### config.mk
export PLATFORM = asap7
export DESIGN_NAME = capture_sequencer
export DESIGN_NICKNAME = d
export VERILOG_FILES = /design/src/rtl/capture_sequencer.sv
export SDC_FILE = /design/constraint.sdc
export NUM_CORES = 1
export LEC_CHECK = 0
export ABC_AREA = 1
export BUFFER_PORTS_ARGS = -buffer_cell BUFx2_ASAP7_75t_R
export CAP_MARGIN = 15
export CORE_AREA = 2 2 18.1 18.3
export CORNER = BC
export DETAILED_ROUTE_END_ITERATION = 6
export DIE_AREA = 0 0 20.1 20.3
export MAX_ROUTING_LAYER = M5
export PLACE_DENSITY = 0.6
export SETUP_SLACK_MARGIN = 15.0
export SLEW_MARGIN = 20
export SYNTH_ARGS = -nofsm -noshare
export SYNTH_HDL_FRONTEND = slang
export SYNTH_SLANG_ARGS = --single-unit
### constraint.sdc
# times in ps, capacitances in fF
create_clock -name CLK -period 675 [get_ports CLK]
set_input_delay 67.5 -clock CLK [delete_from_list [all_inputs] [get_ports CLK]]
set_output_delay 67.5 -clock CLK [all_outputs]
set_load 2 [all_outputs]
### src/rtl/capture_sequencer.sv
`default_nettype none
// ============================================================================
//  Module   : capture_sequencer
//  Brief    : Sample-capture controller. Generates the decimated SRAM write
//             strobe and circular write address, gates trigger acceptance by
//             pre-trigger fill, counts the post-trigger window and reports
//             completion plus the trigger address.
//  Revision : 1.0  initial release
// ============================================================================
module capture_sequencer #(
   parameter int ADDR_W = 18,
   parameter int DEC_W  = 24
) (
   input  logic              CLK,
   input  logic              nRST,
   input  logic              Start_Write_s,
   input  logic              Enable_Trigger,
   input  logic              Trigger_event,
   input  logic [DEC_W-1:0]  Decimation,
   input  logic [ADDR_W-1:0] WIN_DATA,
   input  logic [7:0]        Delay,
   output logic [ADDR_W-1:0] SRAM_ADDR,
   output logic              SRAM_WE,
   output logic              Triggered,
   output logic [ADDR_W-1:0] Trigger_Addr,
   output logic              Capture_Done,
   output logic [2:0]        State
);

   localparam logic [2:0] c_ST_IDLE  = 3'd0;
   localparam logic [2:0] c_ST_PRE   = 3'd1;
   localparam logic [2:0] c_ST_ARMED = 3'd2;
   localparam logic [2:0] c_ST_POST  = 3'd3;
   localparam logic [2:0] c_ST_DONE  = 3'd4;

   logic [2:0]        r_state;
   logic [2:0]        w_next_state;
   logic              r_start_d;
   logic [DEC_W-1:0]  r_div_cnt;
   logic [7:0]        r_pre_cnt;
   logic [ADDR_W-1:0] r_post_cnt;
   logic [ADDR_W-1:0] r_addr;
   logic              r_we;
   logic              r_trig;
   logic [ADDR_W-1:0] r_trig_addr;
   logic              r_done;

   logic              w_start_edge;
   logic              w_running;
   logic              w_div_hit;
   logic              w_accept;
   logic              w_post_full;
   logic              w_tick;
   logic              w_pre_last;

   // State register
   always_ff @(posedge CLK) begin
      if (!nRST) begin
         r_state <= c_ST_IDLE;
      end else begin
         r_state <= w_next_state;
      end
   end

   // Next-state decode; a dropped run level always wins over progress
   always_comb begin
      w_next_state = r_state;
      case (r_state)
         c_ST_IDLE: begin
            if (w_start_edge) begin
               w_next_state = (Delay != 8'd0) ? c_ST_PRE : c_ST_ARMED;
            end
         end
         c_ST_PRE: begin
            if (!Start_Write_s)  w_next_state = c_ST_IDLE;
            else if (w_pre_last) w_next_state = c_ST_ARMED;
         end
         c_ST_ARMED: begin
            if (!Start_Write_s) w_next_state = c_ST_IDLE;
            else if (w_accept)  w_next_state = c_ST_POST;
         end
         c_ST_POST: begin
            if (!Start_Write_s)   w_next_state = c_ST_IDLE;
            else if (w_post_full) w_next_state = c_ST_DONE;
         end
         c_ST_DONE: begin
            if (!Start_Write_s) w_next_state = c_ST_IDLE;
         end
         default: w_next_state = c_ST_IDLE;
      endcase
   end

   // Control decode: start edge, sample tick, trigger acceptance, window end.
   // Once the post window is full no further tick is issued, and with an
   // empty window a tick coincident with acceptance would be a post sample,
   // so it is suppressed too.
   always_comb begin
      w_start_edge = (r_state == c_ST_IDLE) && Start_Write_s && !r_start_d;
      w_running    = (r_state == c_ST_PRE) || (r_state == c_ST_ARMED) ||
                     (r_state == c_ST_POST);
      w_div_hit    = w_running && (r_div_cnt == Decimation);
      w_accept     = (r_state == c_ST_ARMED) && Start_Write_s &&
                     (!Enable_Trigger || Trigger_event);
      w_post_full  = (r_state == c_ST_POST) && (r_post_cnt >= WIN_DATA);
      w_tick       = w_div_hit && !w_post_full &&
                     !(w_accept && (WIN_DATA == '0));
      w_pre_last   = (r_state == c_ST_PRE) && w_tick &&
                     (({1'b0, r_pre_cnt} + 9'd1) >= {1'b0, Delay});
   end

   // Datapath: divider, counters, write strobe/address and status flags
   always_ff @(posedge CLK) begin
      if (!nRST) begin
         r_start_d   <= 1'b0;
         r_div_cnt   <= '0;
         r_pre_cnt   <= 8'd0;
         r_post_cnt  <= '0;
         r_addr      <= '0;
         r_we        <= 1'b0;
         r_trig      <= 1'b0;
         r_trig_addr <= '0;
         r_done      <= 1'b0;
      end else begin
         r_start_d <= Start_Write_s;
         r_we      <= w_tick;
         // The address advances as each write cycle ends, wrapping freely
         if (r_we) begin
            r_addr <= r_addr + ADDR_W'(1);
         end
         if (w_start_edge) begin
            r_div_cnt   <= '0;
            r_pre_cnt   <= 8'd0;
            r_post_cnt  <= '0;
            r_addr      <= '0;
            r_trig      <= 1'b0;
            r_trig_addr <= '0;
            r_done      <= 1'b0;
         end else begin
            if (w_running) begin
               r_div_cnt <= w_div_hit ? '0 : r_div_cnt + DEC_W'(1);
            end
            if ((r_state == c_ST_PRE) && w_tick) begin
               r_pre_cnt <= r_pre_cnt + 8'd1;
            end
            if (w_accept) begin
               r_trig      <= 1'b1;
               // Next write address: skip over a write still in flight
               r_trig_addr <= r_we ? r_addr + ADDR_W'(1) : r_addr;
               r_post_cnt  <= w_tick ? ADDR_W'(1) : '0;
            end else if ((r_state == c_ST_POST) && w_tick) begin
               r_post_cnt <= r_post_cnt + ADDR_W'(1);
            end
            if (w_post_full && Start_Write_s) begin
               r_done <= 1'b1;
            end
         end
      end
   end

   assign SRAM_ADDR    = r_addr;
   assign SRAM_WE      = r_we;
   assign Triggered    = r_trig;
   assign Trigger_Addr = r_trig_addr;
   assign Capture_Done = r_done;
   assign State        = r_state;

endmodule
`default_nettype wire

; ---- Yosys cells after proc, flatten, opt, wreduce, memory -nomap -nowiden
; Index checks and enable logic that the tools add are counted.
; W data, S select, Z words.
[word_totals]
inputBits = 55
regBits = 93
mem_count = 0
rom_bits = 0
ramBits = 0
latch_bits = 0
[op_classes]
shifts = 0
n_lt_le_gt_ge = 2
n_mux = 15
n_mul = 0
bitwise = 1
reduce_logical = 26
div = 0
add_sub_neg = 5
n_eq_ne = 10
[op_table]
columns = operator, count
row1 = $mux W18, 3
row2 = $add A18 B1 Y18 const B, 2
row3 = $add A24 B1 Y24 const B, 1
row4 = $eq A24 B24 Y1, 1
row5 = $mux W24, 1
row6 = $mux W3, 8
row7 = $ge A18 B18 Y1, 1
row8 = $logic_not A18 Y1, 1
row9 = $pmux W3 S5, 1
row10 = $logic_and A1 B1 Y1, 13
row11 = $add A8 B1 Y9 const B, 1
row12 = $ge A9 B8 Y1, 1
row13 = $ne A3 B3 Y1 const B, 3
row14 = $add A8 B1 Y8 const B, 1
row15 = $reduce_bool A8 Y1, 1
row16 = $eq A3 B2 Y1 const B, 2
row17 = $reduce_and A5 Y1, 1
row18 = $logic_not A1 Y1, 4
row19 = $ne A2 B2 Y1 const B, 2
row20 = $eq A3 B1 Y1 const B, 1
row21 = $eq A3 B3 Y1 const B, 1
row22 = $logic_not A3 Y1, 1
row23 = $logic_or A1 B1 Y1, 3
row24 = $mux W2, 1
row25 = other kinds (4), 4

; ---- Longest topological paths before layout
; Gate-level depths: netlist of the first run.
[depth]
ltp_word = 11
mapped_depth = 14
mapped_depth_nobuf = 13

; ---- Least setup slack after synthesis of the first run
; Ideal clock, no wire load.
[synth_path]
path_kind = reg-to-reg
start = register r_pre_cnt[0]
end = register r_state[1], in the netlist State[1]
n_path_buf = 1
stages_incl_launch_ff = 15
slack_ps = 415.4
arrival_time_ps = 244.9
synth_period_minus_slack_ps = 259.6
setup_ps = 14.7
cell_sequence = DFFHQNx1 > BUFx3 > NOR3x2 > NAND3x1 > NOR3x1 > FAx1 > INVx1 > OAI21x1 > NOR2x1 > NAND2x1 > NOR2x1 > NAND2x1 > AOI21x1 > OAI21x1 > AOI21x1
[synth_via]
elab_chain_len = 5
[synth_rtl]
columns = item, line_no
row1 = start: declaration, 40  ; logic [7:0] r_pre_cnt;
row2 = start signal: assignment, 143  ; r_pre_cnt <= r_pre_cnt + 8'd1;
row3 = $add A8 B1 Y9, 108  ; (({1'b0, r_pre_cnt} + 9'd1) >= {1'b0, Delay});
row4 = $ge A9 B8 Y1, 108
row5 = $logic_and A1 B1 Y1, 107  ; w_pre_last = (r_state == c_ST_PRE) && w_tick &&
row6 = $ne A3 B3 Y1 (no source line), --
row7 = $reduce_and A5 Y1 (no source line), --
row8 = end signal: assignment, 59  ; r_state <= c_ST_IDLE;
row9 = end signal: assignment, 61  ; r_state <= w_next_state;
row10 = end: declaration, 36  ; logic [2:0] r_state;
; Every way passes these cells.
; A chain may end at the register's enable or synchronous reset.

; ---- Worst setup path in the final report of the first run
[layout_path]
start = register r_state[1], in the netlist State[1]
end = register r_post_cnt[11]
[layout_via]
elab_chain_len = 8
elab_cells_between_ends = 21
cone_classes = eq/ne (3) / mux (1) / reduce/logical (17)
[layout_rtl]
columns = item, line_no
row1 = $eq A3 B1 Y1 or $eq A3 B2 Y1 (tied branches), "99, 102"
row2 = $logic_or A1 B1 Y1 or $logic_and A1 B1 Y1 (tied branches) (2 in series), "99, 102"
row3 = "$logic_and A1 B1 Y1, on equally long branches", "101, 106"
row4 = $logic_and A1 B1 Y1 or $logic_not A1 Y1 (tied branches), "105, 106"
row5 = $logic_and A1 B1 Y1, 105  ; w_tick = w_div_hit && !w_post_full &&
row6 = $logic_and A1 B1 Y1, 150  ; end else if ((r_state == c_ST_POST) && w_tick) begin
row7 = $reduce_bool A2 Y1 (no source line), --
row8 = end signal: assignment, 149  ; r_post_cnt <= w_tick ? ADDR_W'(1) : '0;
row9 = end signal: assignment, 151  ; r_post_cnt <= r_post_cnt + ADDR_W'(1);
row10 = end: declaration, 41  ; logic [ADDR_W-1:0] r_post_cnt;
; Parallel ways exist; a longest one is shown, timed or not.

==> run_results.csv, run 1 <==
group,metric,value,unit
status,status,"complete, no violations",
cells_and_area,final_util,0.419,
pwr,pwr-share-comb,0.234,
worst_hold_path,hold_path.class,"in -> reg",
cells_and_area,fin_nets,956,
clocking,cts_buffers,9,
detailed_routing,via_per_inst,6.42,
cells_and_area,drive_above_1_share,0.274,
clocking,cts_sinks,93,
place,placedInstanceArea,105,um^2
detailed_routing,drt_iter0_markers,120,
pwr,leakage,65.7,nW
detailed_routing,drc_errors,0,
job,cap_violations,0,
pwr,p_int,302,uW
yosys,synth_cell_types,41,
clocking,clk_latency,52,ps
grt,track_usage,0.0743,
cells_and_area,final_common_cell,"INVx1",
grt,grt_start_max_net_pins,28,
detailed_routing,wl_m3,865,um
worst_setup_path,cp_max_fo,27,
grt,grt_overflow,0,
pwr,seqPwrFrac,0.475,
clocking,cts-htree-levels,3,
yosys,synth_seq_area_share,0.281,
worst_setup_path,cp-start-kind,"flip-flop",
worst_setup_path,cp.required,717,ps
timing,worst_slack,309,ps
yosys,netlist_area,96.4,um^2
place,hpwl,1580,um
grt,grt_pass1_vias,6188,
detailed_routing,drt_wl_total,1930,um
cells_and_area,mostFrequentLayoutCells,"INVx1 (143), NAND2x1 (97), BUFx2 (96)",
floorplanning,die_width,20.1,um
place,portBuffers,96,
yosys,syn-instance-count,817,
clocking,postCtsSetupBuffers,0,
timing,finalClockSkew,5.08,ps
timing,finalMaxSlewViolations,0,
timing,tightest_slew,212,ps
cells_and_area,finalInstanceArea,107,um^2
clocking,clockBufferDepth,2,
cells_and_area,fillers,1373,
clocking,cts_root_buffer,"BUFx4",
timing,hold_violations,0,
cells_and_area,stdcell_count,1023,
detailed_routing,wl_m4,125,um
timing,slew_headroom,0.337,
clocking,clk_pin_slew,24,ps
pwr,p_sw,163,uW
place,place_ws,280,ps
floorplanning,core_area,255,um^2
detailed_routing,via_count,6563,
clocking,postCtsHoldBufs,0,
timing,fmax,2740,MHz
pwr,power.density,4340,nW/um^2
timing,fin_crit,366,ps
clocking,cts_tree,"done",
yosys,synthArstFlopShare,0,
worst_setup_path,end_kind,"flip-flop",
worst_setup_path,path_class,"reg -> reg",
pwr,peakVddDrop,1.48,mV
yosys,ys_seq_elements,93,
floorplanning,pin_count,97,
yosys,synthFlopType,"DFFHQNx1",
yosys,synth.net_count,873,
floorplanning,die-area,408,um^2
place,dp.cells,1007,
place,place_congestion,0.610,
clocking,cts_resized,0,
yosys,avgSynthCellArea,0.118,um^2
floorplanning,start_util,0.377,
timing,setup_tns,0,ps
floorplanning,die_height,20.3,um
yosys,yosysWarnings,1,
grt,grt_first_pass_wirelength,3060,um
pwr,finalPower,465,uW
pwr,pwr-share-clk,0.291,
cells_and_area,n_antenna_cell,0,
timing,rsz0062_at_grt,"false",
detailed_routing,m2_length,828,um
detailed_routing,routedWlPerCell,1.88,um
floorplanning,num_rows,59,
pwr,swShare,0.350,
cells_and_area,syn_to_final_growth,11.1,%
worst_setup_path,cp.arrival,407,ps
timing,period_share,0.542,
timing,holdWs,29.4,ps
detailed_routing,ant_nets,0,
detailed_routing,drt_pass1_iterations,2,
timing,finalSetupViolations,0,
## layer usage
metal / vias to the layer above / global-route usage / part of all wire
M7: - / - / 0
M6: 0 / - / 0
M5: 0 / 0.0223 / 0.056
M4: 68 / 0.0178 / 0.065
M3: 231 / 0.107 / 0.45
M2: 3490 / 0.132 / 0.43
M1: 2774 / - / -
## power groups by stage
| stage | clock [mW] | sequential [mW] | combinational [mW] |
|---|---|---|---|
| finish | 0.135 | 0.221 | 0.109 |
| global route | 0.144 | 0.221 | 0.114 |
| CTS | 0.138 | 0.221 | 0.110 |
| detailed placement | 0 | 0.230 | 0.110 |
| global placement | 0 | 0.230 | 0.110 |
| floorplan | 0 | 0.229 | 0.0873 |
## final cells by class
| class | count | area [um^2] | share of cell area |
|---|---|---|---|
| tap | 118 | 3.44 | 0.0321 |
| timing repair buffer | 97 | 7.09 | 0.0661 |
| inverter | 151 | 6.74 | 0.0629 |
| sequential | 93 | 27.1 | 0.253 |
| clock buffer | 9 | 0.919 | 0.00857 |
| clock inverter | 7 | 1.52 | 0.0142 |
| multi-input combinational | 548 | 60.3 | 0.563 |
## cells by family (layout without fill, tap and decap cells)
group                    count (synthesis)  count (layout)  synth area share
AND/OR/NAND/NOR                        337             337             0.347
buffers and inverters                  176             264            0.0932
AO/OA/AOI/OAI                          157             157             0.188
flip-flops                              93              93             0.281
XOR/XNOR                                52              52            0.0871
adder cells (fa/ha/maj)                  2               2           0.00348
## worst max-delay path, cell delays in order, from the launching register on
cell      delay (ps)
DFFHQNx1          54
AND3x1            23
AO21x1            93
INVx1             22
BUFx3             38
AND2x2            43
INVx1             38
AO21x1            25
AOI21x1            9
## sequential cells by signal, summed over array words and instances, names as in the netlist
| name | flops |
|---|---|
| r_pre_cnt | 8 |
| Triggered | 1 |
| r_post_cnt | 18 |
| Capture_Done | 1 |
| SRAM_ADDR | 18 |
| Trigger_Addr | 18 |
| r_div_cnt | 24 |
| SRAM_WE | 1 |
| r_start_d | 1 |
| State | 3 |
## synthesized netlist by cell type, drive strengths merged, types with 22 or more instances
cell    number  area share
AND2        24       0.022
AND3        49       0.045
AO21        27       0.025
AOI21       51       0.062
BUF         25       0.023
DFFHQN      93        0.28
INV        151       0.070
NAND2      106        0.10
NAND3       22       0.037
NOR2        88       0.085
OAI21       42       0.051
XOR2        37       0.062
## path summary, 6_finish.rpt
check	startpoint	slack (ps)	cells after the start	end
setup / recovery	State[1]	309	8	r_post_cnt[11]
hold / removal	nRST	29	2	r_start_d
setup reg to reg	State[1]	309	8	r_post_cnt[11]
hold reg to reg	r_pre_cnt[7]	37	1	r_pre_cnt[7]
Note: power is estimated with default switching activity, not from simulation.
==> run 2, diff against run 1 <==
Settings changed: PLACE_DENSITY 0.6 to 0.62.
Clock period 675 ps to 330 ps, I/O delays scaled along.
==> run 2 against run 1 <==
  * Fmax grew 28%
  * Clock skew shrank 0.18 ps
  * Largest power group unchanged
  * Critical endpoint is now State[1]
  * Sequential power grew 100%
  * Worst setup slack lost 270 ps
  * Flip-flop and latch count is the same
  * Register-to-register slack lost 270 ps
  * First-iteration DRC count grew 16%
  * Power grew 120%
  * Largest cell class unchanged
==> run_results.csv, run 2 (synthesis gave the netlist of run 1 again) <==
group,metric,value,unit
status,status,"complete, no violations",
timing,hold_violations,0,
worst_setup_path,cp.required,370,ps
worst_setup_path,slowest_stage,"DFFHQNx1",
cells_and_area,finalInstanceArea,108,um^2
clocking,clockBufferDepth,2,
timing,tightest_slew,113,ps
pwr,leakage,66.7,nW
worst_setup_path,cp_max_fo,6,
cells_and_area,drive_above_1_share,0.278,
worst_setup_path,path_class,"reg -> reg",
grt,track_usage,0.0749,
place,place_congestion,0.615,
clocking,cts-htree-levels,3,
pwr,power.density,9290,nW/um^2
cells_and_area,n_antenna_cell,0,
clocking,postCtsHoldBufs,2,
pwr,peakVddDrop,2.42,mV
detailed_routing,drt_wl_total,1920,um
timing,rsz0062_at_grt,"false",
detailed_routing,routedWlPerCell,1.86,um
worst_hold_path,hold_start,"nRST",
clocking,cts_sinks,93,
detailed_routing,via_per_inst,6.38,
grt,grt_overflow,0,
worst_setup_path,ff2ff_path_depth,13,
detailed_routing,drc_errors,0,
cells_and_area,syn_to_final_growth,11.7,%
detailed_routing,ant_nets,0,
timing,fmax,3490,MHz
detailed_routing,via_count,6560,
floorplanning,die-area,408,um^2
cells_and_area,largest_reg_flops,24,
worst_hold_path,min_to,"State[0]",
detailed_routing,drt_pass1_iterations,4,
cells_and_area,mostFrequentLayoutCells,"INVx1 (143), BUFx2 (98), NAND2x1 (97)",
place,hpwl,1570,um
worst_setup_path,end_kind,"flip-flop",
clocking,clk_latency,52,ps
place,portBuffers,96,
floorplanning,num_rows,59,
floorplanning,die_width,20.1,um
timing,fin_crit,286,ps
cells_and_area,fin_nets,962,
worst_setup_path,cp_top_family,"simple AND/OR/NAND/NOR gates",
worst_setup_path,crit_buf_inv,1,
worst_setup_path,cp-start-kind,"flip-flop",
worst_hold_path,hold_path.class,"in -> reg",
worst_hold_path,whs_path_depth,4,
worst_setup_path,max_stage_delay,66,ps
floorplanning,core_area,255,um^2
place,placedInstanceArea,105,um^2
clocking,cts_resized,0,
clocking,clk_pin_slew,26,ps
timing,finalSetupViolations,0,
worst_setup_path,r2r-start,"r_pre_cnt[0]",
floorplanning,pin_count,97,
grt,grt_first_pass_wirelength,3080,um
clocking,cts_root_buffer,"BUFx4",
detailed_routing,drt_iter0_markers,139,
timing,slew_headroom,0.648,
clocking,postCtsSetupBuffers,0,
floorplanning,die_height,20.3,um
worst_setup_path,reg2reg_slack,44,ps
clocking,cts_buffers,9,
timing,finalClockSkew,4.90,ps
floorplanning,start_util,0.377,
timing,period_share,0.867,
worst_setup_path,worstPathCellList,"NOR3x2, NAND3x1, NOR3x1, FAx1, INVx1, OAI21x1, NOR2x1, NAND2x1, NOR2x1, NAND2x1, AOI21x1, OAI21x1, AOI21x1",
worst_setup_path,worstReg2RegEnd,"State[1]",
timing,finalMaxSlewViolations,0,
grt,grt_pass1_vias,6260,
cells_and_area,final_common_cell,"INVx1",
cells_and_area,largest-register,"r_div_cnt",
job,cap_violations,0,
clocking,cts_tree,"done",
timing,setup_tns,0,ps
grt,grt_start_max_net_pins,27,
worst_setup_path,cp.arrival,326,ps
==> run 2: changes by cell type in the layout (fill, tap and decap cells not counted) <==
cell          before  now
BUFx2             96   98
BUFx6f             0    1
BUFx24             0    2
CKINVDCx6p67       2    0
INVx3              1    2
CKINVDCx5p33       0    1
INVx5              2    1
BUFx3              1    4
CKINVDCx10         1    0
INVx8              1    0
==> run 2: how the worst max path moves through the flow <==
stage	startpoint	to	slack, ps	cells past startpoint
2_1_floorplan	r_pre_cnt[0]	State[1]	70	14
3_3_place_gp	r_pre_cnt[0]	State[1]	52	13
3_5_place_dp	r_pre_cnt[0]	State[1]	47	13
4_1_cts	r_pre_cnt[0]	State[1]	44	13
5_1_grt	r_pre_cnt[0]	State[1]	25	13
6_report	r_pre_cnt[0]	State[1]	44	13
==> run 2: area by class of cell <==
cell class                      instances  area, um^2
Fill cell                            1399         148
Multi-Input combinational cell        548        60.3
Sequential cell                        93        27.1
Timing Repair Buffer                  103        7.64
Inverter                              151        6.74
Tap cell                              118        3.44
Clock buffer                           11        1.79
Clock inverter                          4       0.612
==> run 2: power breakdown <==
part / total, mW / switching (mW) / internal [mW]
logic: 0.228 / 0.140 / 0.0882
registers: 0.452 / 0.00945 / 0.442
clock network: 0.320 / 0.164 / 0.156
==> run 2: layer usage <==
layer,up-vias,part of all wire,GRT usage,wire (um)
M1,2784,-,-,-
M7,-,0,-,0
M6,0,0,-,0
M5,0,0.040,0.0172,77
M3,227,0.45,0.109,868
M2,3486,0.43,0.135,826
M4,63,0.075,0.0199,144
==> run 2: worst reg2reg max path: stages (launching register included) <==
cell and delay [ps]:
DFFHQNx1 66, NOR3x2 21, NAND3x1 23, NOR3x1 27, FAx1 47, INVx1 13, OAI21x1 10, NOR2x1 10
NAND2x1 12, NOR2x1 11, NAND2x1 8, AOI21x1 10, OAI21x1 9, AOI21x1 10
==> run 2: per-stage QoR <==
| step | setup WS (ps) | power (mW) | hold slack (ps) | utilization | cells |
|---|---|---|---|---|---|
| 6_report | 43.8 | 1.00 | 11.3 | 0.421 | 1028 |
| 5_1_grt | 25.0 | 1.03 | 9.46 | 0.421 | 1028 |
| 4_1_cts | 44.2 | 1.01 | 8.73 | 0.421 | 1028 |
| 3_5_place_dp | 47.4 | 0.700 | 36.4 | 0.411 | 1011 |
| 3_3_place_gp | 51.7 | 0.700 | 36.3 | 0.411 | 1011 |
| 2_1_floorplan | 70.4 | 0.647 | 35.1 | - | 817 |
